**config.mk**
```make
export PLATFORM = asap7
export DESIGN_NAME = grf_wb_arbiter
export DESIGN_NICKNAME = d
export VERILOG_FILES = /design/src/rtl/wb_defs.sv /design/src/rtl/wb_fifo.sv /design/src/rtl/grf_wb_arbiter.sv
export SDC_FILE = /design/constraint.sdc
export NUM_CORES = 1
export LEC_CHECK = 0
export BUFFER_PORTS_ARGS = -buffer_cell BUFx2_ASAP7_75t_R
export CAP_MARGIN = 20
export CORE_UTILIZATION = 55
export CORNER = BC
export CTS_BUF_LIST = BUFx4_ASAP7_75t_R BUFx8_ASAP7_75t_R
export CTS_CLUSTER_DIAMETER = 40
export CTS_CLUSTER_SIZE = 14
export DETAILED_ROUTE_END_ITERATION = 8
export GPL_TIMING_DRIVEN = 0
export PLACE_DENSITY = 0.78
export SLEW_MARGIN = 5
export SYNTH_ARGS = -nofsm -noshare
export SYNTH_HDL_FRONTEND = slang
export SYNTH_SLANG_ARGS = --single-unit
```
**constraint.sdc**
```tcl
# times in ps, capacitances in fF
create_clock -name clk -period 213 [get_ports clk]
set_input_delay 42.6 -clock clk [delete_from_list [all_inputs] [get_ports clk]]
set_output_delay 42.6 -clock clk [all_outputs]
set_load 2 [all_outputs]
```
**src/rtl/wb_defs.sv**
```systemverilog
// Shared write-back definitions: register/data widths and the queued-entry layout.
// Entry layout, MSB first: {valid, a3, wd, pc}.
package wb_defs;
    localparam int REG_W     = 5;
    localparam int DATA_W    = 32;
    localparam int ENTRY_W   = 1 + REG_W + 2 * DATA_W;
    localparam int PC_LSB    = 0;
    localparam int WD_LSB    = DATA_W;
    localparam int A3_LSB    = 2 * DATA_W;
    localparam int VALID_BIT = A3_LSB + REG_W;

    typedef struct packed {
        logic              valid;
        logic [REG_W-1:0]  a3;
        logic [DATA_W-1:0] wd;
        logic [DATA_W-1:0] pc;
    } wb_entry_t;

    function automatic logic entry_hit(input wb_entry_t e, input logic [REG_W-1:0] addr);
        return e.valid && (e.a3 == addr);
    endfunction
endpackage

```
**src/rtl/wb_fifo.sv**
```systemverilog
// MDU result queue with per-entry WAW kill and two pending-address lookups.
// Latency: push visible at head on the next cycle; backpressure is the caller's job (count_o).
module wb_fifo
    import wb_defs::*;
#(
    parameter  int DEPTH = 4,
    localparam int PTR_W = $clog2(DEPTH)
) (
    input  logic             clk,
    input  logic             reset,
    input  logic             push_i,
    input  wb_entry_t        push_dat_i,
    input  logic             pop_i,
    input  logic             kill_i,
    input  logic [REG_W-1:0] kill_a3_i,
    input  logic [REG_W-1:0] q1_addr_i,
    input  logic [REG_W-1:0] q2_addr_i,
    output wb_entry_t        head_o,
    output logic [PTR_W:0]   count_o,
    output logic             q1_pending_o,
    output logic             q2_pending_o
);
    wb_entry_t        entry_q [DEPTH];
    logic [PTR_W-1:0] head_q, tail_q;
    logic [PTR_W:0]   count_q, count_d;
    logic [DEPTH-1:0] occupied;
    wb_entry_t        push_ent;
    logic             q1_hit, q2_hit;

    // A slot is live when its distance from head is below the occupancy.
    for (genvar g = 0; g < DEPTH; g++) begin : g_occ
        logic [PTR_W-1:0] off;
        assign off         = PTR_W'(g) - head_q;
        assign occupied[g] = {1'b0, off} < count_q;
    end

    always_comb begin
        push_ent = push_dat_i;
        if (kill_i && (push_dat_i.a3 == kill_a3_i)) begin
            push_ent.valid = 1'b0;
        end
    end

    always_comb begin
        q1_hit = 1'b0;
        q2_hit = 1'b0;
        for (int i = 0; i < DEPTH; i++) begin
            if (occupied[i] && entry_hit(entry_q[i], q1_addr_i)) q1_hit = 1'b1;
            if (occupied[i] && entry_hit(entry_q[i], q2_addr_i)) q2_hit = 1'b1;
        end
    end

    always_comb begin
        case ({push_i, pop_i})
            2'b10:   count_d = count_q + 1'b1;
            2'b01:   count_d = count_q - 1'b1;
            default: count_d = count_q;
        endcase
    end

    always_ff @(posedge clk) begin
        if (reset) begin
            head_q  <= '0;
            tail_q  <= '0;
            count_q <= '0;
            for (int i = 0; i < DEPTH; i++) begin
                entry_q[i].valid <= 1'b0;
            end
        end else begin
            if (kill_i) begin
                for (int i = 0; i < DEPTH; i++) begin
                    if (entry_q[i].a3 == kill_a3_i) entry_q[i].valid <= 1'b0;
                end
            end
            if (push_i) begin
                entry_q[tail_q] <= push_ent;
                tail_q          <= tail_q + PTR_W'(1);
            end
            if (pop_i) begin
                head_q <= head_q + PTR_W'(1);
            end
            count_q <= count_d;
        end
    end

    assign head_o       = entry_q[head_q];
    assign count_o      = count_q;
    assign q1_pending_o = (q1_addr_i != '0) && q1_hit;
    assign q2_pending_o = (q2_addr_i != '0) && q2_hit;
endmodule

```
**src/rtl/grf_wb_arbiter.sv**
```systemverilog
// GRF write-back arbiter: pipeline W stage has priority, MDU results queue and drain in idle slots.
// Latency 1 cycle (pipeline), 2 cycles (MDU via queue); m_ready drops at full. Optional WB_TRACE_EN prints commits.
module grf_wb_arbiter
    import wb_defs::*;
#(
    parameter  int DEPTH = 4,
    localparam int PTR_W = $clog2(DEPTH)
) (
    input  logic              clk,
    input  logic              reset,
    input  logic              p_we,
    input  logic [REG_W-1:0]  p_a3,
    input  logic [DATA_W-1:0] p_wd,
    input  logic [DATA_W-1:0] p_pc,
    input  logic              m_valid,
    output logic              m_ready,
    input  logic [REG_W-1:0]  m_a3,
    input  logic [DATA_W-1:0] m_wd,
    input  logic [DATA_W-1:0] m_pc,
    input  logic [REG_W-1:0]  q1_addr,
    input  logic [REG_W-1:0]  q2_addr,
    output logic              q1_pending,
    output logic              q2_pending,
    output logic              WE,
    output logic [REG_W-1:0]  A3,
    output logic [DATA_W-1:0] WD,
    output logic [DATA_W-1:0] PC,
    output logic [PTR_W:0]    count
);
    logic              pw, push, pop;
    wb_entry_t         m_ent, head;
    logic              we_q, we_d;
    logic [REG_W-1:0]  a3_q, a3_d;
    logic [DATA_W-1:0] wd_q, wd_d, pc_q, pc_d;

    // Writes to $0 are dropped at the source so they never win arbitration or kill entries.
    assign pw      = p_we && (p_a3 != '0);
    assign m_ready = count < (PTR_W + 1)'(DEPTH);
    assign push    = m_valid && m_ready;
    assign pop     = !pw && (count != '0);
    assign m_ent   = '{valid: (m_a3 != '0), a3: m_a3, wd: m_wd, pc: m_pc};

    wb_fifo #(.DEPTH(DEPTH)) u_fifo (
        .clk          (clk),
        .reset        (reset),
        .push_i       (push),
        .push_dat_i   (m_ent),
        .pop_i        (pop),
        .kill_i       (pw),
        .kill_a3_i    (p_a3),
        .q1_addr_i    (q1_addr),
        .q2_addr_i    (q2_addr),
        .head_o       (head),
        .count_o      (count),
        .q1_pending_o (q1_pending),
        .q2_pending_o (q2_pending)
    );

    always_comb begin
        we_d = 1'b0;
        a3_d = a3_q;
        wd_d = wd_q;
        pc_d = pc_q;
        if (pw) begin
            we_d = 1'b1;
            a3_d = p_a3;
            wd_d = p_wd;
            pc_d = p_pc;
        end else if (pop) begin
            we_d = head.valid;
            a3_d = head.a3;
            wd_d = head.wd;
            pc_d = head.pc;
        end
    end

    always_ff @(posedge clk) begin
        if (reset) begin
            we_q <= 1'b0;
            a3_q <= '0;
            wd_q <= '0;
            pc_q <= '0;
        end else begin
            we_q <= we_d;
            a3_q <= a3_d;
            wd_q <= wd_d;
            pc_q <= pc_d;
        end
    end

    assign WE = we_q;
    assign A3 = a3_q;
    assign WD = wd_q;
    assign PC = pc_q;

`ifdef WB_TRACE_EN
    always @(posedge clk) begin
        if (we_q && !reset) $display("%d@%h: $%d <= %h", $time, pc_q, a3_q, wd_q);
    end
`endif
endmodule

```
**asap7_excerpts/config.mk**
```make
# Some lines of asap7/config.mk
# A value set with ?= is a default, which the design's own settings replace.
export DONT_USE_CELLS          = *x1p*_ASAP7* *xp*_ASAP7*
export DONT_USE_CELLS          += SDF* ICG*
export IO_PLACER_H             ?= M4
export IO_PLACER_V             ?= M5
export MIN_ROUTING_LAYER       ?= M2
export MIN_CLK_ROUTING_LAYER   ?= M4
export MAX_ROUTING_LAYER       ?= M7
```
**asap7_excerpts/tech.lef**
```lef
# Some lines of asap7/lef/asap7_tech_1x_201209.lef
LAYER M2
  TYPE ROUTING ;
  DIRECTION HORIZONTAL ;
  WIDTH 0.018 ;
  PITCH 0.045 0.036 ;
END M2
LAYER M3
  TYPE ROUTING ;
  DIRECTION VERTICAL ;
  PITCH 0.036 ;
  WIDTH 0.018 ;
END M3
LAYER M4
  TYPE ROUTING ;
  DIRECTION HORIZONTAL ;
  PITCH 0.048 ;
  WIDTH 0.024 ;
END M4
LAYER M5
  TYPE ROUTING ;
  DIRECTION VERTICAL ;
  PITCH 0.048 ;
  WIDTH 0.024 ;
END M5
LAYER M6
  TYPE ROUTING ;
  DIRECTION HORIZONTAL ;
  PITCH 0.064 ;
  WIDTH 0.032 ;
END M6
LAYER M7
  TYPE ROUTING ;
  DIRECTION VERTICAL ;
  PITCH 0.064 ;
  WIDTH 0.032 ;
  TYPE ROUTING ;
  DIRECTION VERTICAL ;
END M7
# Some lines of asap7/lef/asap7sc7p5t_28_R_1x_220121a.lef
SITE asap7sc7p5t
  CLASS CORE ;
  SIZE 0.054 BY 0.270 ;
END asap7sc7p5t
```
**asap7_excerpts/setRC.tcl**
```tcl
# Some lines of asap7/setRC.tcl
# Resistance in kohm and capacitance in fF, per um of wire. Final timing uses extracted values instead.
set_layer_rc -layer M2 -resistance 4.62311E-02 -capacitance 1.84542E-01
set_layer_rc -layer M3 -resistance 3.63251E-02 -capacitance 1.53955E-01
set_layer_rc -layer M4 -resistance 2.03083E-02 -capacitance 1.89434E-01
set_layer_rc -layer M5 -resistance 1.93005E-02 -capacitance 1.71593E-01
set_layer_rc -layer M6 -resistance 1.18619E-02 -capacitance 1.76146E-01
set_layer_rc -layer M7 -resistance 1.25311E-02 -capacitance 1.47030E-01
set_wire_rc -signal -resistance 3.23151E-02 -capacitance 1.73323E-01
set_wire_rc -clock -resistance 5.13971E-02 -capacitance 1.44549E-01
```
**asap7_excerpts/cells.lib**
```liberty
/* Excerpt of the cell library that the flow read, with its values unchanged. Cells: for some kinds
   of gate, the type with the most total area after synthesis of the first run. It also covers part
   of the worst setup path after layout of the first run. Some of that path's arcs have their delay
   table, with only the index points near the path's slews and loads. Of an arc's conditions, only
   those that set its delay on the path are kept. The other tables are samples, cut to their first
   index points. All files have the units and conditions of the first. Other cells, attributes and
   tables are omitted. */
/* asap7/lib/NLDM/asap7sc7p5t_AO_RVT_FF_nldm_211120.lib.gz */
library (asap7sc7p5t_AO_RVT_FF_nldm_211120) {
  delay_model : table_lookup;
  capacitive_load_unit (1,ff);
  leakage_power_unit : "1pW";
  time_unit : "1ps";
  voltage_unit : "1V";
  nom_temperature : 0;
  nom_voltage : 0.77;
  operating_conditions (PVT_0P77V_0C) {
    process : 1;
    temperature : 0;
    voltage : 0.77;
  }
  lu_table_template (delay_template_7x7_x1) {
    variable_1 : input_net_transition;
    variable_2 : total_output_net_capacitance;
  }
  power_lut_template (power_template_7x7_x1) {
    variable_1 : input_transition_time;
    variable_2 : total_output_net_capacitance;
  }
  cell (AO21x1_ASAP7_75t_R) {
    area : 0.08748;
    leakage_power () {
      value : 82.0151;
    }
    pin (Y) {
      direction : output;
      function : "(A1 * A2) + (B)";
      max_capacitance : 46.08;
      timing () {
        related_pin : "B";
        timing_sense : positive_unate;
        timing_type : combinational;
        when : "(!A1 * A2)";
        cell_fall (delay_template_7x7_x1) {
          index_1 ("5, 10, 20, 40");
          index_2 ("0.72, 1.44");
          values ( \
            "14.9859, 17.1689", \
            "16.1007, 18.2854", \
            "18.1893, 20.3957", \
            "21.4145, 23.7052" \
          );
        }
      }
      internal_power () {
        related_pin : "B";
        when : "(!A1 * !A2)";
        rise_power (power_template_7x7_x1) {
          index_1 ("5, 10, 20");
          index_2 ("0.72, 1.44");
          values ( \
            "0.124563, 0.130423", \
            "0.118582, 0.123404", \
            "0.11508, 0.119451" \
          );
        }
      }
    }
    pin (A1) {
      direction : input;
      capacitance : 0.620008;
      rise_capacitance : 0.620008;
      fall_capacitance : 0.611597;
    }
    pin (A2) {
      direction : input;
      capacitance : 0.634173;
      rise_capacitance : 0.634173;
      fall_capacitance : 0.634001;
    }
    pin (B) {
      direction : input;
      capacitance : 0.634463;
      rise_capacitance : 0.626818;
      fall_capacitance : 0.634463;
    }
  }
  cell (AO31x2_ASAP7_75t_R) {
    area : 0.23328;
    pin (Y) {
      direction : output;
      function : "(A1 * A2 * A3) + (B)";
      max_capacitance : 92.16;
      timing () {
        related_pin : "A3";
        timing_sense : positive_unate;
        timing_type : combinational;
        cell_fall (delay_template_7x7_x1) {
          index_1 ("5, 10");
          index_2 ("1.44, 2.88, 5.76");
          values ( \
            "14.9524, 17.1917, 21.0061", \
            "16.173, 18.4038, 22.2253" \
          );
        }
      }
    }
    pin (A1) {
      direction : input;
      capacitance : 1.23661;
      rise_capacitance : 1.22024;
      fall_capacitance : 1.23661;
    }
    pin (A2) {
      direction : input;
      capacitance : 1.15767;
      rise_capacitance : 1.15767;
      fall_capacitance : 1.15603;
    }
    pin (A3) {
      direction : input;
      capacitance : 1.1476;
      rise_capacitance : 1.1476;
      fall_capacitance : 1.14603;
    }
    pin (B) {
      direction : input;
      capacitance : 0.995971;
      rise_capacitance : 0.995971;
      fall_capacitance : 0.99529;
    }
  }
  cell (AO32x1_ASAP7_75t_R) {
    area : 0.11664;
    pin (Y) {
      direction : output;
      function : "(A1 * A2 * A3) + (B1 * B2)";
      max_capacitance : 46.08;
      timing () {
        related_pin : "A2";
        timing_sense : positive_unate;
        timing_type : combinational;
        when : "(A1 * A3 * B1 * !B2)";
        cell_fall (delay_template_7x7_x1) {
          index_1 ("5, 10, 20");
          index_2 ("0.72, 1.44");
          values ( \
            "20.2424, 22.6815", \
            "21.3967, 23.839", \
            "23.6934, 26.1286" \
          );
        }
      }
    }
    pin (A1) {
      direction : input;
      capacitance : 0.555933;
      rise_capacitance : 0.551033;
      fall_capacitance : 0.555933;
    }
    pin (A2) {
      direction : input;
      capacitance : 0.469737;
      rise_capacitance : 0.469737;
      fall_capacitance : 0.466388;
    }
    pin (A3) {
      direction : input;
      capacitance : 0.517448;
      rise_capacitance : 0.517448;
      fall_capacitance : 0.513832;
    }
    pin (B1) {
      direction : input;
      capacitance : 0.485909;
      rise_capacitance : 0.485159;
      fall_capacitance : 0.485909;
    }
    pin (B2) {
      direction : input;
      capacitance : 0.443089;
      rise_capacitance : 0.443089;
      fall_capacitance : 0.437955;
    }
  }
}
/* asap7/lib/NLDM/asap7sc7p5t_INVBUF_RVT_FF_nldm_220122.lib.gz */
library (asap7sc7p5t_INVBUF_RVT_FF_nldm_211120) {
  lu_table_template (delay_template_7x7_x1) {
    variable_1 : input_net_transition;
    variable_2 : total_output_net_capacitance;
  }
  cell (BUFx3_ASAP7_75t_R) {
    area : 0.08748;
    pin (Y) {
      direction : output;
      function : "A";
      max_capacitance : 92.16;
      timing () {
        related_pin : "A";
        timing_sense : positive_unate;
        timing_type : combinational;
        cell_fall (delay_template_7x7_x1) {
          index_1 ("5, 10, 20");
          index_2 ("1.44, 2.88");
          values ( \
            "12.1753, 13.7857", \
            "13.7892, 15.4008", \
            "16.8735, 18.4813" \
          );
        }
      }
    }
    pin (A) {
      direction : input;
      capacitance : 0.693513;
      rise_capacitance : 0.693366;
      fall_capacitance : 0.693513;
    }
  }
  cell (INVx2_ASAP7_75t_R) {
    area : 0.05832;
    pin (Y) {
      direction : output;
      function : "!A";
      max_capacitance : 92.16;
      timing () {
        related_pin : "A";
        timing_sense : negative_unate;
        timing_type : combinational;
        cell_fall (delay_template_7x7_x1) {
          index_1 ("20, 40");
          index_2 ("2.88, 5.76");
          values ( \
            "9.84565, 14.151", \
            "12.6278, 18.3764" \
          );
        }
      }
    }
    pin (A) {
      direction : input;
      capacitance : 1.32045;
      rise_capacitance : 1.31949;
      fall_capacitance : 1.32045;
    }
  }
}
/* asap7/lib/NLDM/asap7sc7p5t_OA_RVT_FF_nldm_211120.lib.gz */
library (asap7sc7p5t_OA_RVT_FF_nldm_211120) {
  lu_table_template (delay_template_7x7_x1) {
    variable_1 : input_net_transition;
    variable_2 : total_output_net_capacitance;
  }
  cell (OA211x2_ASAP7_75t_R) {
    area : 0.11664;
    leakage_power () {
      value : 109.87;
    }
    pin (Y) {
      direction : output;
      function : "(A1 * B * C) + (A2 * B * C)";
      max_capacitance : 92.16;
    }
    pin (A1) {
      direction : input;
      capacitance : 0.541166;
      rise_capacitance : 0.536639;
      fall_capacitance : 0.541166;
    }
    pin (A2) {
      direction : input;
      capacitance : 0.570419;
      rise_capacitance : 0.570067;
      fall_capacitance : 0.570419;
    }
    pin (B) {
      direction : input;
      capacitance : 0.437017;
      rise_capacitance : 0.437017;
      fall_capacitance : 0.430291;
    }
    pin (C) {
      direction : input;
      capacitance : 0.447261;
      rise_capacitance : 0.447261;
      fall_capacitance : 0.439142;
    }
  }
  cell (OA21x2_ASAP7_75t_R) {
    area : 0.10206;
    pin (Y) {
      direction : output;
      function : "(A1 * B) + (A2 * B)";
      max_capacitance : 92.16;
      timing () {
        related_pin : "A2";
        timing_sense : positive_unate;
        timing_type : combinational;
        cell_fall (delay_template_7x7_x1) {
          index_1 ("5, 10");
          index_2 ("1.44, 2.88");
          values ( \
            "16.8908, 19.3758", \
            "18.2879, 20.7219" \
          );
        }
      }
    }
    pin (A1) {
      direction : input;
      capacitance : 0.618357;
      rise_capacitance : 0.61012;
      fall_capacitance : 0.618357;
    }
    pin (A2) {
      direction : input;
      capacitance : 0.64849;
      rise_capacitance : 0.64849;
      fall_capacitance : 0.648421;
    }
    pin (B) {
      direction : input;
      capacitance : 0.636321;
      rise_capacitance : 0.636321;
      fall_capacitance : 0.629252;
    }
  }
}
/* asap7/lib/NLDM/asap7sc7p5t_SIMPLE_RVT_FF_nldm_211120.lib.gz */
library (asap7sc7p5t_SIMPLE_RVT_FF_nldm_250407) {
  cell (NAND2x1_ASAP7_75t_R) {
    area : 0.08748;
    cell_leakage_power : 73.0228;
    leakage_power () {
      value : 73.0228;
    }
    pin (Y) {
      direction : output;
      function : "(!A) + (!B)";
      max_capacitance : 46.08;
    }
    pin (A) {
      direction : input;
      capacitance : 1.07898;
      rise_capacitance : 1.07898;
      fall_capacitance : 1.04531;
    }
    pin (B) {
      direction : input;
      capacitance : 1.08055;
      rise_capacitance : 1.07894;
      fall_capacitance : 1.08055;
    }
  }
  cell (NOR2x1_ASAP7_75t_R) {
    area : 0.08748;
    cell_leakage_power : 45.8729;
    leakage_power () {
      value : 45.8729;
    }
    pin (Y) {
      direction : output;
      function : "(!A * !B)";
      max_capacitance : 46.08;
    }
    pin (A) {
      direction : input;
      capacitance : 1.08944;
      rise_capacitance : 1.05275;
      fall_capacitance : 1.08944;
    }
    pin (B) {
      direction : input;
      capacitance : 1.10419;
      rise_capacitance : 1.10419;
      fall_capacitance : 1.10223;
    }
  }
}
/* asap7/lib/NLDM/asap7sc7p5t_SEQ_RVT_FF_nldm_220123.lib */
library (asap7sc7p5t_SEQ_RVT_FF_nldm_220123) {
  lu_table_template (delay_template_7x7) {
    variable_1 : input_net_transition;
    variable_2 : total_output_net_capacitance;
  }
  power_lut_template (passive_power_template_7x1) {
    variable_1 : input_transition_time;
  }
  cell (DFFHQNx1_ASAP7_75t_R) {
    area : 0.2916;
    leakage_power () {
      value : 150.698;
    }
    pin (QN) {
      direction : output;
      function : "IQN";
      max_capacitance : 46.08;
      timing () {
        related_pin : "CLK";
        timing_sense : non_unate;
        timing_type : rising_edge;
        cell_rise (delay_template_7x7) {
          index_1 ("10, 20, 40");
          index_2 ("0.72, 1.44, 2.88");
          values ( \
            "35.3278, 38.6193, 44.0722", \
            "37.8917, 41.225, 46.6707", \
            "41.5975, 44.9369, 50.3807" \
          );
        }
      }
    }
    pin (CLK) {
      direction : input;
      capacitance : 0.52201;
      rise_capacitance : 0.517449;
      fall_capacitance : 0.52201;
      internal_power () {
        when : "(!D * !QN)";
        fall_power (passive_power_template_7x1) {
          index_1 ("5, 10, 20");
          values ( \
            "0.729938, 0.724046, 0.718802" \
          );
        }
      }
    }
    pin (D) {
      direction : input;
      capacitance : 0.62135;
      rise_capacitance : 0.62135;
      fall_capacitance : 0.619256;
    }
    ff (IQN,IQNN) {
      clocked_on : "CLK";
      next_state : "!D";
    }
  }
}
```
======== Use of the excerpt's cells after synthesis of the first run ========
instances and area
  cell type                      count  total area (um2)
  DFFHQNx1                       359    104.684
  AO21x1                         351    30.705
  NOR2x1                         210    18.371
  OA211x2                        139    16.213
  NAND2x1                        180    15.746
  OA21x2                         72     7.348
  BUFx3                          19     1.662
  AO32x1                         4      0.467
  AO31x2                         1      0.233
  types not in the excerpt (22)  736    60.142
  all cells                      2071   255.573

======== Worst setup path after layout of the first run, arc by arc ========
Loads are pin plus wire capacitance. Wire resistance can move a delay away from a plain table lookup.
launch
  kind .................................... register to output
  clock arrival at the launching flip-flop .. 65.2 ps
arcs
  cell type  timing arc  transitions   wire delay to the input (ps)  input transition (ps)  fanout  load capacitance (fF)  arc delay (ps)
  DFFHQNx1   CLK to QN   rise to rise  0.0                           13.1                   1       0.68                   35.9
  BUFx2      A to Y      rise to rise  0.0                           12.0                   7       7.10                   22.5
  INVx2      A to Y      rise to fall  1.5                           25.7                   3       3.26                   11.1
  AO21x1     B to Y      fall to fall  0.2                           14.3                   1       1.20                   18.4
  AO31x2     A3 to Y     fall to fall  0.1                           9.6                    2       1.42                   16.0
  AO32x1     A2 to Y     fall to fall  0.2                           7.0                    1       0.96                   21.5
  OA21x2     A2 to Y     fall to fall  0.1                           9.8                    1       0.79                   17.1
  BUFx3      A to Y      fall to fall  0.1                           6.4                    1       2.20                   13.4
at the end point
  arrival time ............................ 223.6 ps
  data required time ...................... 170.4 ps
  setup slack ............................. -53.2 ps

==> reports/results.ini, run 1 <==
[timing]
worstMarginPinSlew_ps=50.7
slew_headroom=0.841
finalCritPeriodShare=1.25
grt_setup_unrepaired=true
skew_ps=4.91
setup_ws_ps=-53.2
post-route-min-period_ps=266
final_hold_vio_count=0
maxSlewViolCount=0
final_hold_slack_ps=3.77
final_number_of_setup_violating_endpoints=2
clock.fmax_mhz=3760

[power_and_ir_drop]
worst_vdd_rail_ir_drop_mv=11.0
cellLeakagePower_nw=194
total_power_mw=9.03
power-per-cell-area_nw_per_um2=30700

[floorplan]
floorplan.die.height_um=23.6
top_level_ports=228
design.core.area_um2=458
design.die.area_um2=555
core.rowCount=79
fp.dieW_um=23.6
start_util=0.558

[layout]
layout.nets=2624
final_layout_size_suffix_gt1_frac=0.402
layout.filler_cells=2452
antenna-diode-count=0
signed_area_change_from_the_synthesized_netlist_to_the_final_layout_pct=15.1

[clock_network]
insertion_delay_ps=67
root_buffer=BUFx8_ASAP7_75t_R
htreeDepth=1
cts_num_sinks=359
tritoncts=built
clock_path_buffers=3
cts_buffers=29
cts.clk_slew.worst_paths_ps=13

[placement]
dpl.hpwl_mm=4.48
port_buffer_cells=220
gp_congestion=0.573
place_ws_ps=-16.4

[setup_path]
path_cells=BUFx2, INVx2, AO21x1, AO31x2, AO32x1, OA21x2, BUFx3
bufs_and_invs_on_worst_path=3
data_required_time_at_the_worst_endpoint_ps=170
crit_path_end=q2_pending
reg2reg_from=u_fifo.count_o[2]
critical_path.max_stage_delay_ps=36
worstReg2RegEnd=u_fifo.entry_q[1][43]
endpoint_kind=output port
critPathMaxFanout=7
critical-path-slowest-cell=DFFHQNx1_ASAP7_75t_R
ff2ff_setup_slack_ps=2
timing.setup.critical_path_class=reg -> out
cpLargestDelayFamily=compound AO/OA/AOI/OAI gates
worstSetupStartpointType=register
r2r_cells=9
worst_ep_arrival_time_ps=224
worstSetupStartpoint=u_fifo.count_o[1]
timing.critical_path.depth=7

[yosys]
synth-main-ff-cell=DFFHQNx1_ASAP7_75t_R
post_synth_inst_count=2071
post_synth_num_cell_types=31
yosys.cell_count.top_type=DFFHQNx1_ASAP7_75t_R
synthesis.nets=2223
top_area_cell_type_share_of_the_netlist_area=0.410
synth_area_per_cell_um2=0.123
synth_seq_area_share=0.410
synthesis.yosys.warnings=1
leading_post_synthesis_cells_by_instance_count=DFFHQNx1_ASAP7_75t_R (359), AO21x1_ASAP7_75t_R (351), INVx1_ASAP7_75t_R (219)
synth_area_leaders=DFFHQNx1_ASAP7_75t_R (41%), AO21x1_ASAP7_75t_R (12%), NOR2x1_ASAP7_75t_R (7.2%)
synth.ff_latch_count=359
synth_area_leader_cell=DFFHQNx1_ASAP7_75t_R
syn-cell-area_um2=256
synth_async_sr_flop_share=0

[detailed_routing]
m3RoutedLength_mm=3.00
vias=19576
dr.pass1.iters=4
drt-m2-wl_mm=2.35
route.detailed.vias_per_inst=7.44
post-route-drc-count=0
routed-wl-m4_um=752
drt-initial-drc-count=319
drt_wl_total_mm=6.30
wl_per_cell_um=2.40
route.antenna.remaining_nets=0

[global_routing]
via_count_of_the_first_global_routing_pass=17980
globalRoute.totalOverflow=0
overall_track_demand_over_capacity_in_global_routing=0.134
largest_net_degree_at_the_start_of_global_routing=15
grt_first_pass_wirelength_mm=9.63

[worst_hold_path]
timing.hold.worst.class=in -> reg

[outcome]
run_status=finished, violations left
violations_in_the_final_reports=negative setup slack

[job]
max_cap_violations=0

[per-layer routing]
metal	vias to the layer above	GRT usage	share of wire
M6	0	0	0
M7	-	0	0
M3	1423	0.272	0.48
M4	186	0.0298	0.12
M5	0	0.0282	0.032
M1	7573	-	-
M2	10394	0.321	0.37
[where the power goes]
part	switching, mW	total (mW)	internal [mW]
clock network	0.808	1.43	0.621
logic	1.39	3.34	1.95
registers	0.514	4.26	3.74
total	2.71	9.03	6.32
[metrics by stage]
step,util,std cells,setup TNS (ps),instance area [um2]
final,0.642,2630,-106,294
after global routing,0.642,2630,-124,294
after CTS,0.639,2624,-109,293
after detailed placement,0.603,2449,-565,276
after global placement,0.603,2449,-535,276
after floorplan,-,2071,0,256
[registers in the layout, indices dropped and copies added (netlist names), named ones only]
| register | cells |
|---|---|
| u_fifo.head_q | 2 |
| A3 | 5 |
| WD | 32 |
| WE | 1 |
| u_fifo.count_o | 3 |
| u_fifo.tail_q | 2 |
| u_fifo.entry_q | 280 |
| PC | 32 |
[final cells by class]
type                    instances  area (um2)  area share
multi-input cells            1330         128       0.435
flip-flops and latches        359         105       0.357
repair buffers                370        27.3      0.0929
plain buffers                 163        14.3      0.0487
inverters                     219        9.68      0.0329
clock buffers                  29        5.07      0.0173
well taps                     158        4.61      0.0157
clock inverters                 2       0.160    0.000545
[worst register-to-register path, delay by kind of cell, from the launching register on]
family,cells,stage delay [ps]
flops,1,41
simple gates,4,65
compound gates,1,12
buf+inv,4,82
[layout by cell type (no fill, tap or decap), types with 4 or more instances in the layout]
master,synthesis,layout
AOI21x1_ASAP7_75t_R,6,6
OR3x1_ASAP7_75t_R,39,39
OR5x1_ASAP7_75t_R,4,4
OR4x1_ASAP7_75t_R,6,6
AO21x1_ASAP7_75t_R,351,351
AND4x1_ASAP7_75t_R,5,5
AND3x1_ASAP7_75t_R,109,108
AND2x2_ASAP7_75t_R,113,113
INVx2_ASAP7_75t_R,0,5
DFFHQNx2_ASAP7_75t_R,0,19
XNOR2x2_ASAP7_75t_R,14,14
INVx1_ASAP7_75t_R,219,213
BUFx2_ASAP7_75t_R,123,454
NOR2x1_ASAP7_75t_R,210,209
AND5x1_ASAP7_75t_R,8,8
NAND2x1_ASAP7_75t_R,180,180
BUFx3_ASAP7_75t_R,19,52
DFFHQNx1_ASAP7_75t_R,359,340
OA211x2_ASAP7_75t_R,139,139
BUFx8_ASAP7_75t_R,0,29
OA21x2_ASAP7_75t_R,72,72
AO32x1_ASAP7_75t_R,4,4
XOR2x2_ASAP7_75t_R,55,55
BUFx4f_ASAP7_75t_R,14,10
BUFx6f_ASAP7_75t_R,6,14
[logic make-up (layout without fill, tap and decap cells)]
kind of cell	count (synthesis)	after routing	share of synthesized area
buffers and inverters	382	783	0.0899
xor gates and xnor gates	69	69	0.0433
AOI/OAI and AO/OA	579	579	0.221
DFF	359	359	0.410
and+or+nand+nor	680	680	0.235
adders and majority gates	2	2	0.00103
[worst min path at each step]
| stage | startpoint | cells past startpoint | slack, ps | end |
|---|---|---|---|---|
| floorplan | u_fifo.entry_q[0][31] | 2 | 44 | u_fifo.entry_q[0][31] |
| global route | p_pc[4] | 3 | 0.4 | PC[4] |
| CTS | p_pc[13] | 3 | 0.4 | PC[13] |
| global placement | u_fifo.entry_q[0][31] | 2 | 45 | u_fifo.entry_q[0][31] |
| finish | p_pc[24] | 3 | 4 | PC[24] |
| detailed placement | u_fifo.entry_q[0][31] | 2 | 46 | u_fifo.entry_q[0][31] |
[repair_timing]
| action | in CTS | in global routing |
|---|---|---|
| setup buffers | 19 | 2 |
| hold endpoints to repair | 335 | 4 |
| endpoints found under the setup margin | 58 | 182 |
| hold buffers | 125 | 4 |
| gates resized for setup | 30 | 33 |
| pin swaps | 3 | 3 |
No activity file was read; power rests on OpenSTA's default activity.
==> run 2: changes to the inputs <==
--- a/config.mk
+++ b/config.mk
@@ -5,6 +5,7 @@
 export SDC_FILE = /design/constraint.sdc
 export NUM_CORES = 1
 export LEC_CHECK = 0
+export ABC_AREA = 1
 export BUFFER_PORTS_ARGS = -buffer_cell BUFx2_ASAP7_75t_R
 export CAP_MARGIN = 20
 export CORE_UTILIZATION = 55
==> run 2 against run 1 <==
  * The run still ends with negative setup slack unresolved
  * Wire length up 11%
  * Combinational power fell by 13%
  * Count of clock-buffer cells in the layout is the same
  * Non-clock buffer count fell by 41
  * Via count rose by 1.2%
  * Worst setup slack worse by 2.6 ps
  * Sequential power decreased by 3%
  * Global-route usage grew 1.4 points
  * Clock power about the same
  * Critical path type unchanged
==> reports/results.ini, run 2 <==
[detailed_routing]
drt-m2-wl_mm=2.43
routed-wl-m4_um=953
post-route-drc-count=0
drt_wl_total_mm=6.99
uppermost_layer_routed=M6
m3RoutedLength_mm=3.34
dr.pass1.iters=4
wl_per_cell_um=2.80
route.detailed.vias_per_inst=7.92
route.antenna.remaining_nets=0
vias=19813
drt-initial-drc-count=327

[setup_path]
endpoint_kind=output port
worst_ep_arrival_time_ps=226
worstSetupStartpointType=register
path_cells=NAND2x2, NAND2x1, AO21x2, NAND2x1, NOR2x1, NOR2x1, AOI21x1, BUFx3
r2r_cells=8
cpLargestDelayFamily=flip-flops
worstReg2RegEnd=PC[11]
worstSetupStartpoint=u_fifo.head_q[1]
critical_path.max_stage_delay_ps=56
ff2ff_setup_slack_ps=2
bufs_and_invs_on_worst_path=1
timing.setup.critical_path_class=reg -> out
critPathMaxFanout=5
data_required_time_at_the_worst_endpoint_ps=170
critical-path-slowest-cell=DFFHQNx2_ASAP7_75t_R

[floorplan]
design.die.area_um2=553
fp.dieW_um=23.5
core.rowCount=79
top_level_ports=228
design.core.area_um2=458
floorplan.die.height_um=23.5
start_util=0.556

[clock_network]
htreeDepth=1
cts.clk_slew.worst_paths_ps=15
cts_num_sinks=359
clock_path_buffers=3
root_buffer=BUFx8_ASAP7_75t_R
cts_buffers=29
insertion_delay_ps=67
tritoncts=built

[worst_hold_path]
timing.hold.worst.class=in -> reg
hold_path.startpoint=p_wd[10]
whs_path_depth=4
worstHoldEndpoint=WD[10]

[power_and_ir_drop]
power-per-cell-area_nw_per_um2=29100
worst_vdd_rail_ir_drop_mv=10.1
cellLeakagePower_nw=182

[placement]
port_buffer_cells=219
dpl.hpwl_mm=5.03
place_area_um2=275
post-place-cells=2350
gp_congestion=0.616

[layout]
final_cells=2501
finished_layout_cell_area_um2=291
layout.core_utilization=0.635
layout_common_cells=BUFx2_ASAP7_75t_R (440), NAND2x1_ASAP7_75t_R (356), DFFHQNx1_ASAP7_75t_R (355), AO21x1_ASAP7_75t_R (317), OA21x2_ASAP7_75t_R (277)
commonest_non_fill_non_tap_cell_in_the_layout=BUFx2_ASAP7_75t_R
signed_area_change_from_the_synthesized_netlist_to_the_final_layout_pct=14.3
top_register=u_fifo.entry_q
antenna-diode-count=0
final_layout_size_suffix_gt1_frac=0.395
largest_reg_flops=280
layout.nets=2496

[global_routing]
overall_track_demand_over_capacity_in_global_routing=0.147
via_count_of_the_first_global_routing_pass=17781
globalRoute.totalOverflow=0
grt_first_pass_wirelength_mm=10.2
largest_net_degree_at_the_start_of_global_routing=15

[yosys]
post_synth_num_cell_types=30
post_synth_inst_count=1973
synth_seq_area_share=0.411
synth_area_leader_cell=DFFHQNx1_ASAP7_75t_R
synth_area_per_cell_um2=0.129
synth.ff_latch_count=359
syn-cell-area_um2=255
synth_area_leaders=DFFHQNx1_ASAP7_75t_R (41%), NAND2x1_ASAP7_75t_R (12%), OA21x2_ASAP7_75t_R (11%)
yosys.cell_count.top_type=NAND2x1_ASAP7_75t_R
leading_post_synthesis_cells_by_instance_count=NAND2x1_ASAP7_75t_R (361), DFFHQNx1_ASAP7_75t_R (359), AO21x1_ASAP7_75t_R (318)
synth_async_sr_flop_share=0
top_area_cell_type_share_of_the_netlist_area=0.411
synthesis.nets=2125
synthesis.yosys.warnings=1
synth-main-ff-cell=DFFHQNx1_ASAP7_75t_R

[outcome]
violations_in_the_final_reports=negative setup slack
run_status=finished, violations left

[timing]
skew_ps=5.38
worstMarginPinSlew_ps=72.8
final_hold_slack_ps=2.19
maxSlewViolCount=0
clock.fmax_mhz=3720
final.setup.tns_ps=-111
post-route-min-period_ps=269
final_hold_vio_count=0
final_number_of_setup_violating_endpoints=2
setup_ws_ps=-55.8
slew_headroom=0.773
grt_setup_unrepaired=true
finalCritPeriodShare=1.26

[job]
max_cap_violations=0

==> run 2: repair_timing <==
| item | CTS | global route |
|---|---|---|
| setup endpoints to repair | 146 | 230 |
| pin swaps | 7 | 4 |
| hold buffers | 98 | 14 |
| endpoints found under the hold margin | 296 | 14 |
| gates cloned | 0 | 0 |
| resized for setup | 48 | 23 |
| setup buffers | 8 | 1 |
==> run 2: area by class of cell <==
| class | instances | area [um2] |
|---|---|---|
| Multi-Input combinational cell | 1349 | 134 |
| Clock buffer | 29 | 5.07 |
| Timing Repair Buffer | 340 | 25.0 |
| Sequential cell | 359 | 105 |
| Buffer | 152 | 12.3 |
| Inverter | 113 | 5.06 |
| Clock inverter | 1 | 0.0875 |
| Fill cell | 2380 | 167 |
| Tap cell | 158 | 4.61 |
==> run 2: cell families (layout without fill, tap and decap cells) <==
logic type | after synthesis | after routing | synth area share
compound gates | 786 | 786 | 0.313
xor+xnor | 55 | 55 | 0.0346
buf+inv | 265 | 635 | 0.0640
flops | 359 | 359 | 0.411
simple gates | 508 | 508 | 0.178
==> run 2: worst max-delay path by stage <==
stage	end	slack, ps	cells past startpoint
final	q2_pending	-56	8
after global routing	q1_pending	-63	8
after CTS	q2_pending	-55	8
after detailed placement	WD[26]	-43	7
after global placement	WD[26]	-41	7
after floorplan	u_fifo.entry_q[2][64]	8	7
==> run 2: stage by stage <==
step / power (mW) / setup WS (ps)
after CTS: 8.44 / -55.2
final: 8.49 / -55.8
after floorplan: 6.53 / 8.10
after global routing: 8.69 / -63.1
after detailed placement: 7.01 / -42.6
after global placement: 6.98 / -41.1
==> run 2: metal layers <==
layer | up-vias | global-route usage
M4 | 244 | 0.0399
M6 | 0 | 0
M2 | 10737 | 0.344
M3 | 1556 | 0.299
M5 | 8 | 0.0355
M7 | - | 0
M1 | 7268 | -
==> run 2: worst register-to-register path, stage by stage, from the launching register on <==
cell	delay (ps)
DFFHQNx1_ASAP7_75t_R	36
BUFx2_ASAP7_75t_R	22
INVx1_ASAP7_75t_R	28
BUFx2_ASAP7_75t_R	37
AO21x1_ASAP7_75t_R	23
AO21x1_ASAP7_75t_R	17
NAND2x1_ASAP7_75t_R	14
AOI22x1_ASAP7_75t_R	10
AOI21x1_ASAP7_75t_R	11
==> run 2: where the power goes <==
part	leakage, nW	total [mW]	switching (mW)	internal [mW]
combinational	125	2.92	1.31	1.61
sequential	52.6	4.13	0.492	3.64
clock	4.48	1.44	0.818	0.619
